===== src/rtl/matmul_tile_scheduler_if.sv =====
// Tile task issue channel plus the completion return from the compute engine.
interface matmul_tile_scheduler_if #(
    parameter int unsigned IDX_W = 8
);
    logic             task_valid;
    logic             task_ready;
    logic [IDX_W-1:0] task_m;
    logic [IDX_W-1:0] task_n;
    logic [IDX_W-1:0] task_k;
    logic [IDX_W-1:0] task_m_len;
    logic [IDX_W-1:0] task_n_len;
    logic [IDX_W-1:0] task_k_len;
    logic             task_first_k;
    logic             task_last_k;
    logic             cmpl_valid;

    // Scheduler side: issues tasks, receives completions.
    modport master (
        output task_valid, task_m, task_n, task_k,
               task_m_len, task_n_len, task_k_len,
               task_first_k, task_last_k,
        input  task_ready, cmpl_valid
    );

    // Compute engine side.
    modport slave (
        input  task_valid, task_m, task_n, task_k,
               task_m_len, task_n_len, task_k_len,
               task_first_k, task_last_k,
        output task_ready, cmpl_valid
    );
endinterface


===== src/rtl/matmul_tile_scheduler.sv =====
// Walks the (m, n, k) tile space of a blocked matrix multiply, k innermost,
// issuing one task per tile with a completion-credit limit on outstanding work.
module matmul_tile_scheduler #(
    parameter int unsigned M            = 21,
    parameter int unsigned N            = 21,
    parameter int unsigned K            = 21,
    parameter int unsigned M_BLOCK_SIZE = 3,
    parameter int unsigned N_BLOCK_SIZE = 1,
    parameter int unsigned K_BLOCK_SIZE = 3,
    parameter int unsigned IDX_W        = 8,
    parameter int unsigned MAX_INFLIGHT = 4
) (
    input  logic                                 clk,
    input  logic                                 rst,
    input  logic                                 start,
    output logic                                 busy,
    output logic                                 done,
    matmul_tile_scheduler_if.master              tile,
    output logic [$clog2(MAX_INFLIGHT+1)-1:0]    inflight,
    output logic                                 err
);

    localparam int unsigned CNT_W = $clog2(MAX_INFLIGHT + 1);
    // One extra bit so base + block never wraps before comparing to the dimension.
    localparam int unsigned SW    = IDX_W + 1;

    typedef enum logic [1:0] {
        IDLE,
        ISSUE,
        DRAIN,
        DONE
    } state_t;

    state_t           state;
    logic             fire;
    logic             load;
    logic             k_wrap;
    logic             n_wrap;
    logic             m_wrap;
    logic             tile_last;
    logic [SW-1:0]    k_end;
    logic [SW-1:0]    n_end;
    logic [SW-1:0]    m_end;
    logic [IDX_W-1:0] nxt_m;
    logic [IDX_W-1:0] nxt_n;
    logic [IDX_W-1:0] nxt_k;
    logic [CNT_W-1:0] inflight_nxt;

    // Length of the tile starting at base: full block, or the ragged remainder.
    function automatic logic [IDX_W-1:0] blk_len(input logic [IDX_W-1:0] base,
                                                 input int unsigned      dim,
                                                 input int unsigned      bsz);
        logic [SW-1:0] rem;
        rem = SW'(dim) - SW'(base);
        return (rem > SW'(bsz)) ? IDX_W'(bsz) : rem[IDX_W-1:0];
    endfunction

    // A credit freed by a completion this cycle can be spent immediately.
    assign tile.task_valid = (state == ISSUE) &&
                             ((inflight < CNT_W'(MAX_INFLIGHT)) || tile.cmpl_valid);
    assign fire = tile.task_valid && tile.task_ready;
    assign load = ((state == IDLE) && start) || fire;

    // Next tile coordinates: k advances every task, n on k wrap, m on n wrap.
    always_comb begin
        k_end     = SW'(tile.task_k) + SW'(K_BLOCK_SIZE);
        n_end     = SW'(tile.task_n) + SW'(N_BLOCK_SIZE);
        m_end     = SW'(tile.task_m) + SW'(M_BLOCK_SIZE);
        k_wrap    = k_end >= SW'(K);
        n_wrap    = n_end >= SW'(N);
        m_wrap    = m_end >= SW'(M);
        tile_last = k_wrap && n_wrap && m_wrap;
        nxt_m     = '0;
        nxt_n     = '0;
        nxt_k     = '0;
        if (state != IDLE) begin
            nxt_k = k_wrap ? '0 : k_end[IDX_W-1:0];
            nxt_n = k_wrap ? (n_wrap ? '0 : n_end[IDX_W-1:0]) : tile.task_n;
            nxt_m = (k_wrap && n_wrap) ? (m_wrap ? '0 : m_end[IDX_W-1:0]) : tile.task_m;
        end
    end

    // Outstanding count: a fire and a completion in the same cycle cancel; never underflows.
    always_comb begin
        inflight_nxt = inflight;
        if (fire && !tile.cmpl_valid) begin
            inflight_nxt = inflight + CNT_W'(1);
        end else if (!fire && tile.cmpl_valid && (inflight != '0)) begin
            inflight_nxt = inflight - CNT_W'(1);
        end
    end

    // Control FSM, task field registers, credit counter and error flag.
    always_ff @(posedge clk) begin
        if (rst) begin
            state             <= IDLE;
            busy              <= 1'b0;
            done              <= 1'b0;
            inflight          <= '0;
            err               <= 1'b0;
            tile.task_m       <= '0;
            tile.task_n       <= '0;
            tile.task_k       <= '0;
            tile.task_m_len   <= '0;
            tile.task_n_len   <= '0;
            tile.task_k_len   <= '0;
            tile.task_first_k <= 1'b0;
            tile.task_last_k  <= 1'b0;
        end else begin
            done     <= 1'b0;
            inflight <= inflight_nxt;
            if (tile.cmpl_valid && (inflight == '0) && !fire) begin
                err <= 1'b1;
            end
            if (load) begin
                tile.task_m       <= nxt_m;
                tile.task_n       <= nxt_n;
                tile.task_k       <= nxt_k;
                tile.task_m_len   <= blk_len(nxt_m, M, M_BLOCK_SIZE);
                tile.task_n_len   <= blk_len(nxt_n, N, N_BLOCK_SIZE);
                tile.task_k_len   <= blk_len(nxt_k, K, K_BLOCK_SIZE);
                tile.task_first_k <= (nxt_k == '0);
                tile.task_last_k  <= (SW'(nxt_k) + SW'(K_BLOCK_SIZE)) >= SW'(K);
            end
            case (state)
                IDLE: begin
                    if (start) begin
                        state <= ISSUE;
                        busy  <= 1'b1;
                    end
                end
                ISSUE: begin
                    if (fire && tile_last) begin
                        state <= DRAIN;
                    end
                end
                DRAIN: begin
                    if (inflight_nxt == '0) begin
                        state <= DONE;
                        busy  <= 1'b0;
                        done  <= 1'b1;
                    end
                end
                DONE: begin
                    state <= IDLE;
                end
                default: begin
                    state <= IDLE;
                end
            endcase
        end
    end

endmodule


===== src/flat_wrapper.sv =====
// flat-port wrapper written by rule: the top's interface ports become plain ports
module matmul_tile_scheduler_flat 
#(
    parameter int unsigned M            = 21,
    parameter int unsigned N            = 21,
    parameter int unsigned K            = 21,
    parameter int unsigned M_BLOCK_SIZE = 3,
    parameter int unsigned N_BLOCK_SIZE = 1,
    parameter int unsigned K_BLOCK_SIZE = 3,
    parameter int unsigned IDX_W        = 8,
    parameter int unsigned MAX_INFLIGHT = 4
)
  (clk, rst, start, busy, done, inflight, err, tile_task_valid, tile_task_m, tile_task_n, tile_task_k, tile_task_m_len, tile_task_n_len, tile_task_k_len, tile_task_first_k, tile_task_last_k, tile_task_ready, tile_cmpl_valid);
  matmul_tile_scheduler_if #(.IDX_W(IDX_W)) tile_i ();
  input  logic clk;
  input  logic rst;
  input  logic start;
  output logic busy;
  output logic done;
  output logic [$clog2(MAX_INFLIGHT+1)-1:0] inflight;
  output logic err;
  output wire logic [$bits(tile_i.task_valid)-1:0] tile_task_valid;
  output wire logic [$bits(tile_i.task_m)-1:0] tile_task_m;
  output wire logic [$bits(tile_i.task_n)-1:0] tile_task_n;
  output wire logic [$bits(tile_i.task_k)-1:0] tile_task_k;
  output wire logic [$bits(tile_i.task_m_len)-1:0] tile_task_m_len;
  output wire logic [$bits(tile_i.task_n_len)-1:0] tile_task_n_len;
  output wire logic [$bits(tile_i.task_k_len)-1:0] tile_task_k_len;
  output wire logic [$bits(tile_i.task_first_k)-1:0] tile_task_first_k;
  output wire logic [$bits(tile_i.task_last_k)-1:0] tile_task_last_k;
  input wire logic [$bits(tile_i.task_ready)-1:0] tile_task_ready;
  input wire logic [$bits(tile_i.cmpl_valid)-1:0] tile_cmpl_valid;
  assign tile_task_valid = tile_i.task_valid;
  assign tile_task_m = tile_i.task_m;
  assign tile_task_n = tile_i.task_n;
  assign tile_task_k = tile_i.task_k;
  assign tile_task_m_len = tile_i.task_m_len;
  assign tile_task_n_len = tile_i.task_n_len;
  assign tile_task_k_len = tile_i.task_k_len;
  assign tile_task_first_k = tile_i.task_first_k;
  assign tile_task_last_k = tile_i.task_last_k;
  assign tile_i.task_ready = tile_task_ready;
  assign tile_i.cmpl_valid = tile_cmpl_valid;
  matmul_tile_scheduler #(.M(M), .N(N), .K(K), .M_BLOCK_SIZE(M_BLOCK_SIZE), .N_BLOCK_SIZE(N_BLOCK_SIZE), .K_BLOCK_SIZE(K_BLOCK_SIZE), .IDX_W(IDX_W), .MAX_INFLIGHT(MAX_INFLIGHT)) u_core (.clk(clk), .rst(rst), .start(start), .busy(busy), .done(done), .tile(tile_i), .inflight(inflight), .err(err));
endmodule

===== config.mk =====
export PLATFORM = ihp-sg13g2
export DESIGN_NAME = matmul_tile_scheduler_flat
export DESIGN_NICKNAME = d
export VERILOG_FILES = /design/src/rtl/matmul_tile_scheduler_if.sv /design/src/rtl/matmul_tile_scheduler.sv /design/src/flat_wrapper.sv
export SDC_FILE = /design/constraint.sdc
export NUM_CORES = 1
export LEC_CHECK = 0
export ABC_AREA = 1
export CORE_MARGIN = 30
export CORE_UTILIZATION = 50
export CTS_CLUSTER_DIAMETER = 30
export CTS_CLUSTER_SIZE = 5
export DETAILED_ROUTE_END_ITERATION = 6
export DONT_BUFFER_PORTS = 1
export PLACE_DENSITY_LB_ADDON = 0.1
export SLEW_MARGIN = 15
export SYNTH_ARGS = -nofsm -noshare
export SYNTH_HDL_FRONTEND = slang
export SYNTH_SLANG_ARGS = --single-unit

===== constraint.sdc =====
create_clock -name clk -period 1.4 [get_ports clk]
set_input_delay 0 -clock clk [delete_from_list [all_inputs] [get_ports clk]]
set_output_delay 0 -clock clk [all_outputs]
set_load 0.05 [all_outputs]

==> impl_metrics.csv, run 1 <==
group,metric,value,unit
die,num_io_pins,62,
pwr,power_frac_comb,12.5,%
detailed_routing,ant_nets,0,
cells_and_area,layout-drive-gt1-share,10.9,%
logic_synthesis,synthFlopType,"dfrbpq_1",
hold_path,hold-path-cell-count,4,
detailed_routing,drt_iter0_markers,82,
worst_setup_path,crit_type,"register to register",
clock_network,cts_tree,"built",
job,max_cap_violations,0,
status,status,"finished, final reports clean",
worst_setup_path,crit_path_start_kind,"register",
pwr,peakVddDrop,4.20,mV
logic_synthesis,synth_area,3740,um^2
cells_and_area,nNetsFinal,351,
worst_setup_path,reg2regPathDepth,10,
logic_synthesis,yosys_warnings,1,
placed_design,post_dp_cell_area,4170,um^2
placed_design,dp_hpwl,6.26,mm
worst_setup_path,crit_required,1500,ps
logic_synthesis,synth_top_cell_area_share,47.2,%
detailed_routing,avgViaCountPerCell,4.91,
die,die_h,146,um
logic_synthesis,synth_seq_cells,36,
die,rows,22,
die,taps,0,
die,core_area,7150,um^2
pwr,power_frac_clock,21.4,%
global_routing,grt.total_usage,4.82,%
detailed_routing,firstDrtPassIters,4,
timing,setup_tns,0,ps
clock_network,cts.path.max_buffers,2,
detailed_routing,metal2_length,4.04,mm
timing,tightest_slew,300,ps
global_routing,grt.overflow.total,0,
placed_design,gp_congestion,0.522,
pwr,power_frac_seq,66.1,%
detailed_routing,wire_per_inst,21.9,um
logic_synthesis,post_synth_num_cell_types,30,
cells_and_area,antenna_cells,0,
clock_network,cts_sinks,36,
cells_and_area,mostFrequentLayoutCells,"36 x dfrbpq_1, 36 x tiehi, 34 x buf_1",
hold_path,hold_path.class,"primary input to register",
global_routing,grt_pass1_wl,11.3,mm
hold_path,holdPathEnd,"u_core.inflight[2]",
die,die_w,146,um
clock_network,numCtsBuffers,9,
timing,hold_viol_final,0,
clock_network,cts-root-buf,"buf_4",
clock_network,insertion_delay,220,ps
die,dieArea,21500,um^2
cells_and_area,area_delta_synth_final,18.1,%
detailed_routing,drc,0,
global_routing,antenna_found_initial,0,
cells_and_area,final_area,4410,um^2
clock_network,cts.htree.levels,3,
timing,drv_fanout,0,
global_routing,grt_max_degree,17,
worst_setup_path,endpoint_kind,"register",
logic_synthesis,avgSynthCellArea,14.0,um^2
timing,post-route-period-util,91.6,%
timing,setup_viol,0,
worst_setup_path,cp.arrival,1380,ps
detailed_routing,routed-via-count,1708,
detailed_routing,wl_metal4,51,um
placed_design,portBuffers,0,
worst_setup_path,r2r_slack,120,ps
detailed_routing,metal3_length,3.54,mm
timing,relSlewSlack,88.1,%
logic_synthesis,ys_seq_area_share,47.2,%
pwr,swShare,22.8,%
worst_setup_path,r2r-end,"u_core.busy",
timing,max_freq,0.780,GHz
logic_synthesis,syn_inst,267,
detailed_routing,routed_wl,7.64,mm
worst_setup_path,timing.rr.start,"u_core.state[0]",
global_routing,grt_pass1_vias,1747,
pwr,p_int,1750,uW
clock_network,clk_pin_slew,40,ps
timing,skew,2.98,ps
timing,finalCriticalPeriod,1280,ps
pwr,power_switching,517,uW
die,start_util,52.3,%
hold_path,hold_start,"tile_task_ready",
pwr,powerDensity,515,nW/um^2
pwr,leakagePower,0.183,uW
logic_synthesis,synth_area_leaders,"dfrbpq_1 47%, a21oi_1 6.3%, o21ai_1 5.8%, nand2_1 5.4%, nor2_1 5.0%",
worst_setup_path,cp_max_fo,3,
timing,finalMaxSlewViolations,0,
logic_synthesis,synth_top_cell_by_area,"dfrbpq_1",
[worst max-delay path, cell delays in order (launching register included)]
cell      delay, ps
dfrbpq_1        220
inv_4            40
nor2_2           70
nand3_1         170
buf_2           130
nand3b_1         60
nand2_1          70
xnor2_1         120
nand3_1         150
nand2_1          60
a21oi_1          60
[final cells by class]
type | instances | area, um^2
Tie cell | 58 | 421
Fill cell | 405 | 2730
Inverter | 32 | 192
Timing Repair Buffer | 41 | 347
Clock inverter | 4 | 21.8
Sequential cell | 36 | 1760
Multi-Input combinational cell | 168 | 1540
Clock buffer | 9 | 131
[what timing repair did]
item / 4_1_cts / 5_1_grt
gates resized for setup: 0 / 1
setup buffers: 0 / 3
setup endpoints to repair: 0 / 2
hold endpoints to repair: 21 / 0
hold buffers: 3 / 0
[how the worst max path moves through the flow]
stage                                end  slack (ps)  cells past startpoint                   from
5_1_grt                      u_core.busy          -1                     10        u_core.state[0]
3_5_place_dp                 u_core.busy          90                     10        u_core.state[0]
3_3_place_gp                 u_core.busy         110                     10        u_core.state[0]
6_report                     u_core.busy         120                     10        u_core.state[0]
2_1_floorplan  u_core.tile.task_m_len[1]         160                     12  u_core.tile.task_k[1]
4_1_cts                      u_core.busy          60                     10        u_core.state[0]
[cell families (layout without fill, tap and decap cells)]
kind of cell / Yosys count / after routing / share of synthesized area (%)
AND/OR/NAND/NOR: 106 / 106 / 24.6
buffers and inverters: 61 / 86 / 11.3
flip-flops: 36 / 36 / 47.2
XOR/XNOR: 7 / 7 / 2.72
AO/OA/AOI/OAI: 55 / 55 / 13.9
other: 2 / 58 / 0.388
[Yosys cell counts, types with 2 or more instances]
master / instances
dfrbpq_1: 36
nand2_1: 28
a21oi_1: 26
inv_1: 26
nor2_1: 26
buf_1: 25
o21ai_1: 24
nand2_2: 10
nand2b_1: 8
nand3_1: 8
nor3_1: 8
xnor2_1: 6
nor2b_1: 5
inv_2: 4
nor2_2: 4
a21oi_2: 3
a22oi_1: 2
and3_1: 2
buf_2: 2
buf_4: 2
inv_4: 2
nand3b_1: 2
[power groups by stage]
stage / Combinational, uW / Sequential (uW) / Clock [uW]
after global routing: 313 / 1510 / 544
final: 283 / 1500 / 487
after CTS: 277 / 1500 / 505
after floorplan: 194 / 1550 / 0
after detailed placement: 266 / 1520 / 0
after global placement: 265 / 1520 / 0
[state kept, by name, summed over array words and instances, names as in the netlist]
| signal | flops |
|---|---|
| u_core.state | 2 |
| u_core.tile.task_first_k | 1 |
| u_core.busy | 1 |
| u_core.tile.task_m | 8 |
| u_core.tile.task_k | 5 |
| u_core.done | 1 |
| u_core.err | 1 |
| u_core.inflight | 3 |
| u_core.tile.task_n | 8 |
| u_core.tile.task_k_len | 2 |
| u_core.tile.task_last_k | 1 |
| u_core.tile.task_m_len | 2 |
| u_core.tile.task_n_len | 1 |
[through the flow]
step                total power [uW]  utilization (%)  hold slack, ps  std cells  setup WS (ps)
finish                          2270             61.8            26.5        348            117
global route                    2360             61.8            32.3        348          -1.04
CTS                             2290             61.2            11.6        343           62.1
detailed placement              1790             58.4            67.6        327           94.8
global placement                1780             58.4            67.2        327            107
floorplan                       1750                -             128        323            164
[layer usage]
layer   global-route usage, %  vias up  part of all wire [%]
Metal3                   8.01       10                    46
Metal2                   11.7      731                    53
Metal4                      0        0                  0.67
Metal5                      0        -                     0
Metal1                      -      967                     -
(Power assumes the default switching activity.)
==> inputs of run 2 (changes only) <==
Settings changed: HOLD_SLACK_MARGIN set to 0.1.
==> run 2 against run 1 <==
Compared with the run above:
- via count grew 0.88%
- highest routed layer unchanged
- wire length fell by 0.38%
- cell area rose by 0.33%
- die area unchanged
==> impl_metrics.csv, run 2 (synthesis gave the netlist of run 1 again) <==
group,metric,value,unit
worst_setup_path,crit_required,1500,ps
clock_network,cts.path.max_buffers,2,
timing,finalMaxSlewViolations,0,
cells_and_area,mostFrequentLayoutCells,"36 x dfrbpq_1, 36 x tiehi, 35 x buf_1",
clock_network,cts_sinks,36,
timing,rsz0062_at_grt,"no",
detailed_routing,drt_iter0_markers,67,
job,max_cap_violations,0,
cells_and_area,area_delta_synth_final,18.5,%
cells_and_area,top_regs,"u_core.tile.task_m: 8 flops, u_core.tile.task_n: 8 flops, u_core.tile.task_k: 5 flops",
placed_design,portBuffers,0,
global_routing,gr-usage-metal2,11.7,%
worst_setup_path,critical-path-top-delay-family,"buffers and inverters",
timing,setup_tns,0,ps
detailed_routing,ant_nets,0,
placed_design,pre_cts_ws,94.8,ps
pwr,peakVddDrop,4.20,mV
worst_setup_path,path_cells,"dlygate4sd3_1 > buf_1 > buf_1 > inv_1 > buf_1 > o21ai_1 > nor2_1",
cells_and_area,stdcell_count,349,
cells_and_area,layout-drive-gt1-share,10.6,%
clock_network,cts_tree,"built",
detailed_routing,avgViaCountPerCell,4.94,
global_routing,grt.total_usage,4.82,%
worst_setup_path,r2r_slack,150,ps
pwr,powerDensity,513,nW/um^2
worst_setup_path,cp_max_fo,8,
timing,skew,3.06,ps
die,start_util,52.3,%
timing,relSlewSlack,88.1,%
die,core_area,7150,um^2
worst_setup_path,endpoint_kind,"register",
global_routing,grt.overflow.total,0,
worst_setup_path,crit_path_start_kind,"primary input",
pwr,power_switching,518,uW
worst_setup_path,worstPathBufferInverterCount,5,
timing,setup_viol,0,
clock_network,numCtsBuffers,9,
hold_path,hold_path.class,"primary input to register",
die,num_io_pins,62,
detailed_routing,routed-via-count,1723,
clock_network,clk_pin_slew,40,ps
die,dieArea,21500,um^2
cells_and_area,nNetsFinal,352,
detailed_routing,firstDrtPassIters,4,
timing,tightest_slew,299,ps
worst_setup_path,crit_type,"primary input to register",
timing,setup_ws,145,ps
detailed_routing,routed_wl,7.61,mm
global_routing,grt_max_degree,17,
pwr,leakagePower,0.183,uW
placed_design,dp_hpwl,6.26,mm
global_routing,grt_pass1_wl,11.3,mm
cells_and_area,fillers,403,
pwr,power_frac_clock,21.4,%
pwr,power_frac_seq,66.0,%
global_routing,grt_pass1_vias,1754,
die,die_h,146,um
placed_design,gp_congestion,0.522,
cells_and_area,multiInputGateArea,1540,um^2
worst_setup_path,worst_path_largest_cell_delay,390,ps
timing,drv_fanout,0,
worst_setup_path,slowest_stage,"dlygate4sd3_1",
global_routing,grt_most_used_layer,"Metal2",
global_routing,grtUsagemetal4,0,%
pwr,swShare,22.8,%
detailed_routing,drc,0,
placed_design,post-place-cells,327,
clock_network,cts.htree.levels,3,
cells_and_area,fin_util,62.0,%
timing,hold_viol_final,0,
global_routing,grtUsagemetal3,7.99,%
timing,finalCriticalPeriod,1250,ps
status,status,"finished, final reports clean",
die,rows,22,
detailed_routing,wire_per_inst,21.8,um
die,taps,0,
timing,max_freq,0.797,GHz
timing,post-route-period-util,89.6,%
worst_setup_path,cp.arrival,1350,ps
worst_setup_path,path_common_cell,"buf_1",
pwr,power_frac_comb,12.5,%
die,die_w,146,um
cells_and_area,seq_area,1760,um^2
pwr,p_int,1760,uW
cells_and_area,antenna_cells,0,
clock_network,insertion_delay,220,ps
global_routing,antenna_found_initial,0,
clock_network,cts-root-buf,"buf_4",
## run 2: per-stage QoR
step	instance area [um^2]	hold slack (ps)	power (uW)
6_report	4430	232	2270
4_1_cts	4390	307	2290
2_1_floorplan	4140	128	1750
5_1_grt	4430	212	2360
3_3_place_gp	4170	67.2	1780
3_5_place_dp	4170	67.6	1790
## run 2: path summary, 6_finish.rpt
kind	cells after the start	to	start
setup / recovery	7	u_core.tile.task_n[1]	rst
setup reg to reg	10	u_core.busy	u_core.state[0]
hold / removal	2	u_core.tile.task_k[0]	rst
hold reg to reg	2	u_core.tile.task_m[3]	u_core.tile.task_m[3]
## run 2: repair_timing
| item | in CTS | in global routing |
|---|---|---|
| hold buffers | 4 | 0 |
| endpoints found under the setup margin | 0 | 2 |
| endpoints found under the hold margin | 21 | 0 |
| setup buffers | 0 | 3 |
| gates resized for setup | 0 | 1 |
## run 2: power groups by stage
stage | logic (uW) | registers (uW) | clock network, uW
after global placement | 265 | 1520 | 0
final | 285 | 1500 | 488
after CTS | 279 | 1500 | 505
after global routing | 315 | 1510 | 544
after floorplan | 194 | 1550 | 0
after detailed placement | 266 | 1520 | 0
## run 2: layout make-up
| type | count | share of cell area, % |
|---|---|---|
| flip-flops and latches | 36 | 39.8 |
| tie cells | 58 | 9.50 |
| repair buffers | 42 | 8.15 |
| clock inverters | 4 | 0.492 |
| inverters | 32 | 4.34 |
| multi-input cells | 168 | 34.7 |
| clock buffers | 9 | 2.95 |
## run 2: routing by layer
layer / routed length (um) / share of wire [%] / vias up
Metal4: 44 / 0.58 / 0
Metal1: - / - / 970
Metal3: 3520 / 46 / 10
Metal5: 0 / 0 / -
Metal2: 4040 / 53 / 743
==> inputs of run 3 (changes only) <==
Settings changed: ABC_AREA 1 to not set, BUFFER_PORTS_ARGS set to -buffer_cell sg13g2_buf_2, DONT_BUFFER_PORTS 1 to not set, PLACE_DENSITY set to 0.83, PLACE_DENSITY_LB_ADDON 0.1 to not set.
==> run 3 against run 2 <==
Compared with the run above:
- critical path type is now register to register
- synthesized area grew 2.9%
- largest cell class unchanged
- clock power shrank 2%
- count of clock-buffer cells in the layout is the same
- global-route usage grew 0.32 points
- worst setup slack lost 52 ps
- sequential power shrank 5%
==> impl_metrics.csv, run 3 <==
group,metric,value,unit
logic_synthesis,synth_area_leaders,"dfrbpq_1 46%, a21oi_1 7.5%, buf_1 4.9%, o21ai_1 4.7%, and2_1 3.8%",
worst_setup_path,cp_max_fo,7,
timing,post-route-period-util,93.4,%
clock_network,cts-root-buf,"buf_4",
worst_setup_path,path_cells,"nor3_1 > a221oi_1 > buf_2 > buf_1 > a21o_1 > a221oi_1 > a21oi_1",
worst_setup_path,startpoint,"u_core.tile.task_n[5]",
detailed_routing,routed_wl,8.16,mm
worst_setup_path,crit_type,"register to register",
logic_synthesis,synth_area,3850,um^2
global_routing,grt.overflow.total,0,
die,num_io_pins,62,
cells_and_area,layout-drive-gt1-share,16.7,%
die,die_h,148,um
logic_synthesis,synth_top_cell_area_share,45.8,%
cells_and_area,nNetsFinal,362,
cells_and_area,mostFrequentLayoutCells,"42 x buf_2, 36 x tiehi, 35 x dfrbpq_1",
die,start_util,50.6,%
cells_and_area,fillers,437,
worst_setup_path,critical-path-top-delay-family,"compound AO/OA/AOI/OAI gates",
status,status,"finished, final reports clean",
hold_path,hold_start,"u_core.err",
cells_and_area,top_regs,"u_core.tile.task_m: 8 flops, u_core.tile.task_n: 8 flops, u_core.tile.task_k: 5 flops",
logic_synthesis,syn_inst,256,
logic_synthesis,post_synth_num_cell_types,35,
pwr,leakagePower,0.193,uW
pwr,powerDensity,456,nW/um^2
logic_synthesis,synthFlopType,"dfrbpq_1",
placed_design,portBuffers,39,
die,core_area,7600,um^2
detailed_routing,routed-via-count,1949,
worst_setup_path,cp.depth,7,
detailed_routing,avgViaCountPerCell,5.43,
worst_setup_path,crit_path_start_kind,"register",
timing,finalMaxSlewViolations,0,
logic_synthesis,yosysMostFrequentCell,"dfrbpq_1",
timing,relSlewSlack,89.4,%
detailed_routing,ant_nets,0,
timing,hold_viol_final,0,
timing,setup_viol,0,
cells_and_area,fin_util,62.0,%
placed_design,gp_congestion,0.540,
clock_network,cts.htree.levels,3,
timing,skew,5.86,ps
worst_setup_path,worst_path_largest_cell_delay,210,ps
global_routing,grt_max_degree,9,
clock_network,insertion_delay,230,ps
worst_setup_path,worstPathBufferInverterCount,2,
timing,finalCriticalPeriod,1310,ps
detailed_routing,drt_iter0_markers,124,
worst_setup_path,endpoint,"u_core.tile.task_m_len[1]",
clock_network,cts_tree,"built",
worst_setup_path,timing.rr.start,"u_core.tile.task_n[5]",
detailed_routing,drc,0,
die,die_w,148,um
hold_path,hold_path.class,"register to register",
worst_setup_path,slowest_stage,"a221oi_1",
cells_and_area,area_delta_synth_final,22.5,%
logic_synthesis,ys_seq_area_share,45.8,%
detailed_routing,firstDrtPassIters,4,
cells_and_area,antenna_cells,0,
die,taps,0,
timing,tightest_slew,265,ps
clock_network,numCtsBuffers,9,
global_routing,grt.total_usage,5.14,%
worst_setup_path,r2r_slack,90,ps
logic_synthesis,synth_top_cell_by_area,"dfrbpq_1",
die,rows,23,
timing,max_freq,0.765,GHz
die,dieArea,21800,um^2
worst_setup_path,r2r-end,"u_core.tile.task_m_len[1]",
logic_synthesis,yosys_warnings,1,
timing,drv_fanout,0,
worst_setup_path,cp.arrival,1410,ps
placed_design,dp_hpwl,6.67,mm
global_routing,grt_pass1_vias,1928,
worst_setup_path,endpoint_kind,"register",
clock_network,cts.path.max_buffers,2,
job,max_cap_violations,0,
timing,whs,285,ps
logic_synthesis,yosys-top-cells-count,"36 x dfrbpq_1, 32 x a21oi_1, 26 x buf_1",
global_routing,antenna_found_initial,0,
detailed_routing,wire_per_inst,22.7,um
worst_setup_path,path_common_cell,"a221oi_1",
logic_synthesis,avgSynthCellArea,15.0,um^2
global_routing,grt_pass1_wl,12.4,mm
pwr,peakVddDrop,3.72,mV
cells_and_area,final_common_cell,"buf_2",
clock_network,clk_pin_slew,40,ps
worst_setup_path,crit_required,1500,ps
worst_setup_path,reg2regPathDepth,7,
logic_synthesis,synth_seq_cells,36,
clock_network,cts_sinks,36,
run 3: changes by cell type after synthesis, moves of 4 or more:
cell,before,now
nand2_1,28,7
and2_1,1,16
inv_1,26,11
nand2_2,10,0
nor2_1,26,19
a21oi_1,26,32
a221oi_1,0,6
nand4_1,1,7
a21o_1,0,4
inv_2,4,0
o21ai_1,24,20
xnor2_1,6,2
run 3: worst reg2reg max path: stages (launching register included):
cell and delay, ps:
dfrbpq_1 190, nor3_1 170, a221oi_1 170, buf_2 140, buf_1 90, a21o_1 110, a221oi_1 210, a21oi_1 110
run 3: worst min path at each step:
stage,end,slack [ps],cells past startpoint
6_report,u_core.err,280,2
5_1_grt,u_core.tile.task_n[5],300,1
4_1_cts,u_core.err,290,2
3_5_place_dp,u_core.busy,210,3
3_3_place_gp,u_core.busy,200,3
2_1_floorplan,u_core.busy,120,2
run 3: cell families after synthesis:
family                 after synthesis  synth area share, %
AO/OA/AOI/OAI                       66                 17.2
buffers and inverters               43                 9.20
XOR/XNOR                             4                 1.51
AND/OR/NAND/NOR                    104                 25.4
multiplexers                         1                0.519
flip-flops                          36                 45.8
other                                2                0.377
run 3: metrics by stage:
step                      cell area (um^2)  setup slack, ps  std cells  total power (uW)  TNS, ps
after global routing                  4710            -2.86        359              2220    -5.59
after floorplan                       4250             18.3        312              1640        0
final                                 4710             93.0        359              2150        0
after detailed placement              4460             47.3        339              1680        0
after global placement                4460              121        339              1670        0
after CTS                             4680             37.2        356              2160        0
run 3: layout make-up:
type                    count  area, um^2  share of cell area [%]
clock buffers               9         131                    2.77
clock inverters             4        21.8                   0.462
inverters                  11        59.9                    1.27
multi-input cells         175        1710                    36.4
flip-flops and latches     36        1770                    37.5
tie cells                  58         421                    8.93
repair buffers             66         599                    12.7
run 3: metal layers:
metal   routed length (um)  GRT usage [%]  share of wire, %
Metal5                   0              0                 0
Metal4                 171              0               2.1
Metal3                3730           8.02                46
Metal2                4250           13.1                52
run 3: what timing repair did:
item | CTS | global route
resized for setup | 0 | 1
hold buffers | 4 | 0
setup buffers | 0 | 3
hold endpoints to repair | 20 | 0
endpoints found under the setup margin | 0 | 7
run 3: power breakdown:
part	switching (uW)	internal (uW)
clock network	235	244
registers	11.8	1420
logic	185	58.2
total	432	1720
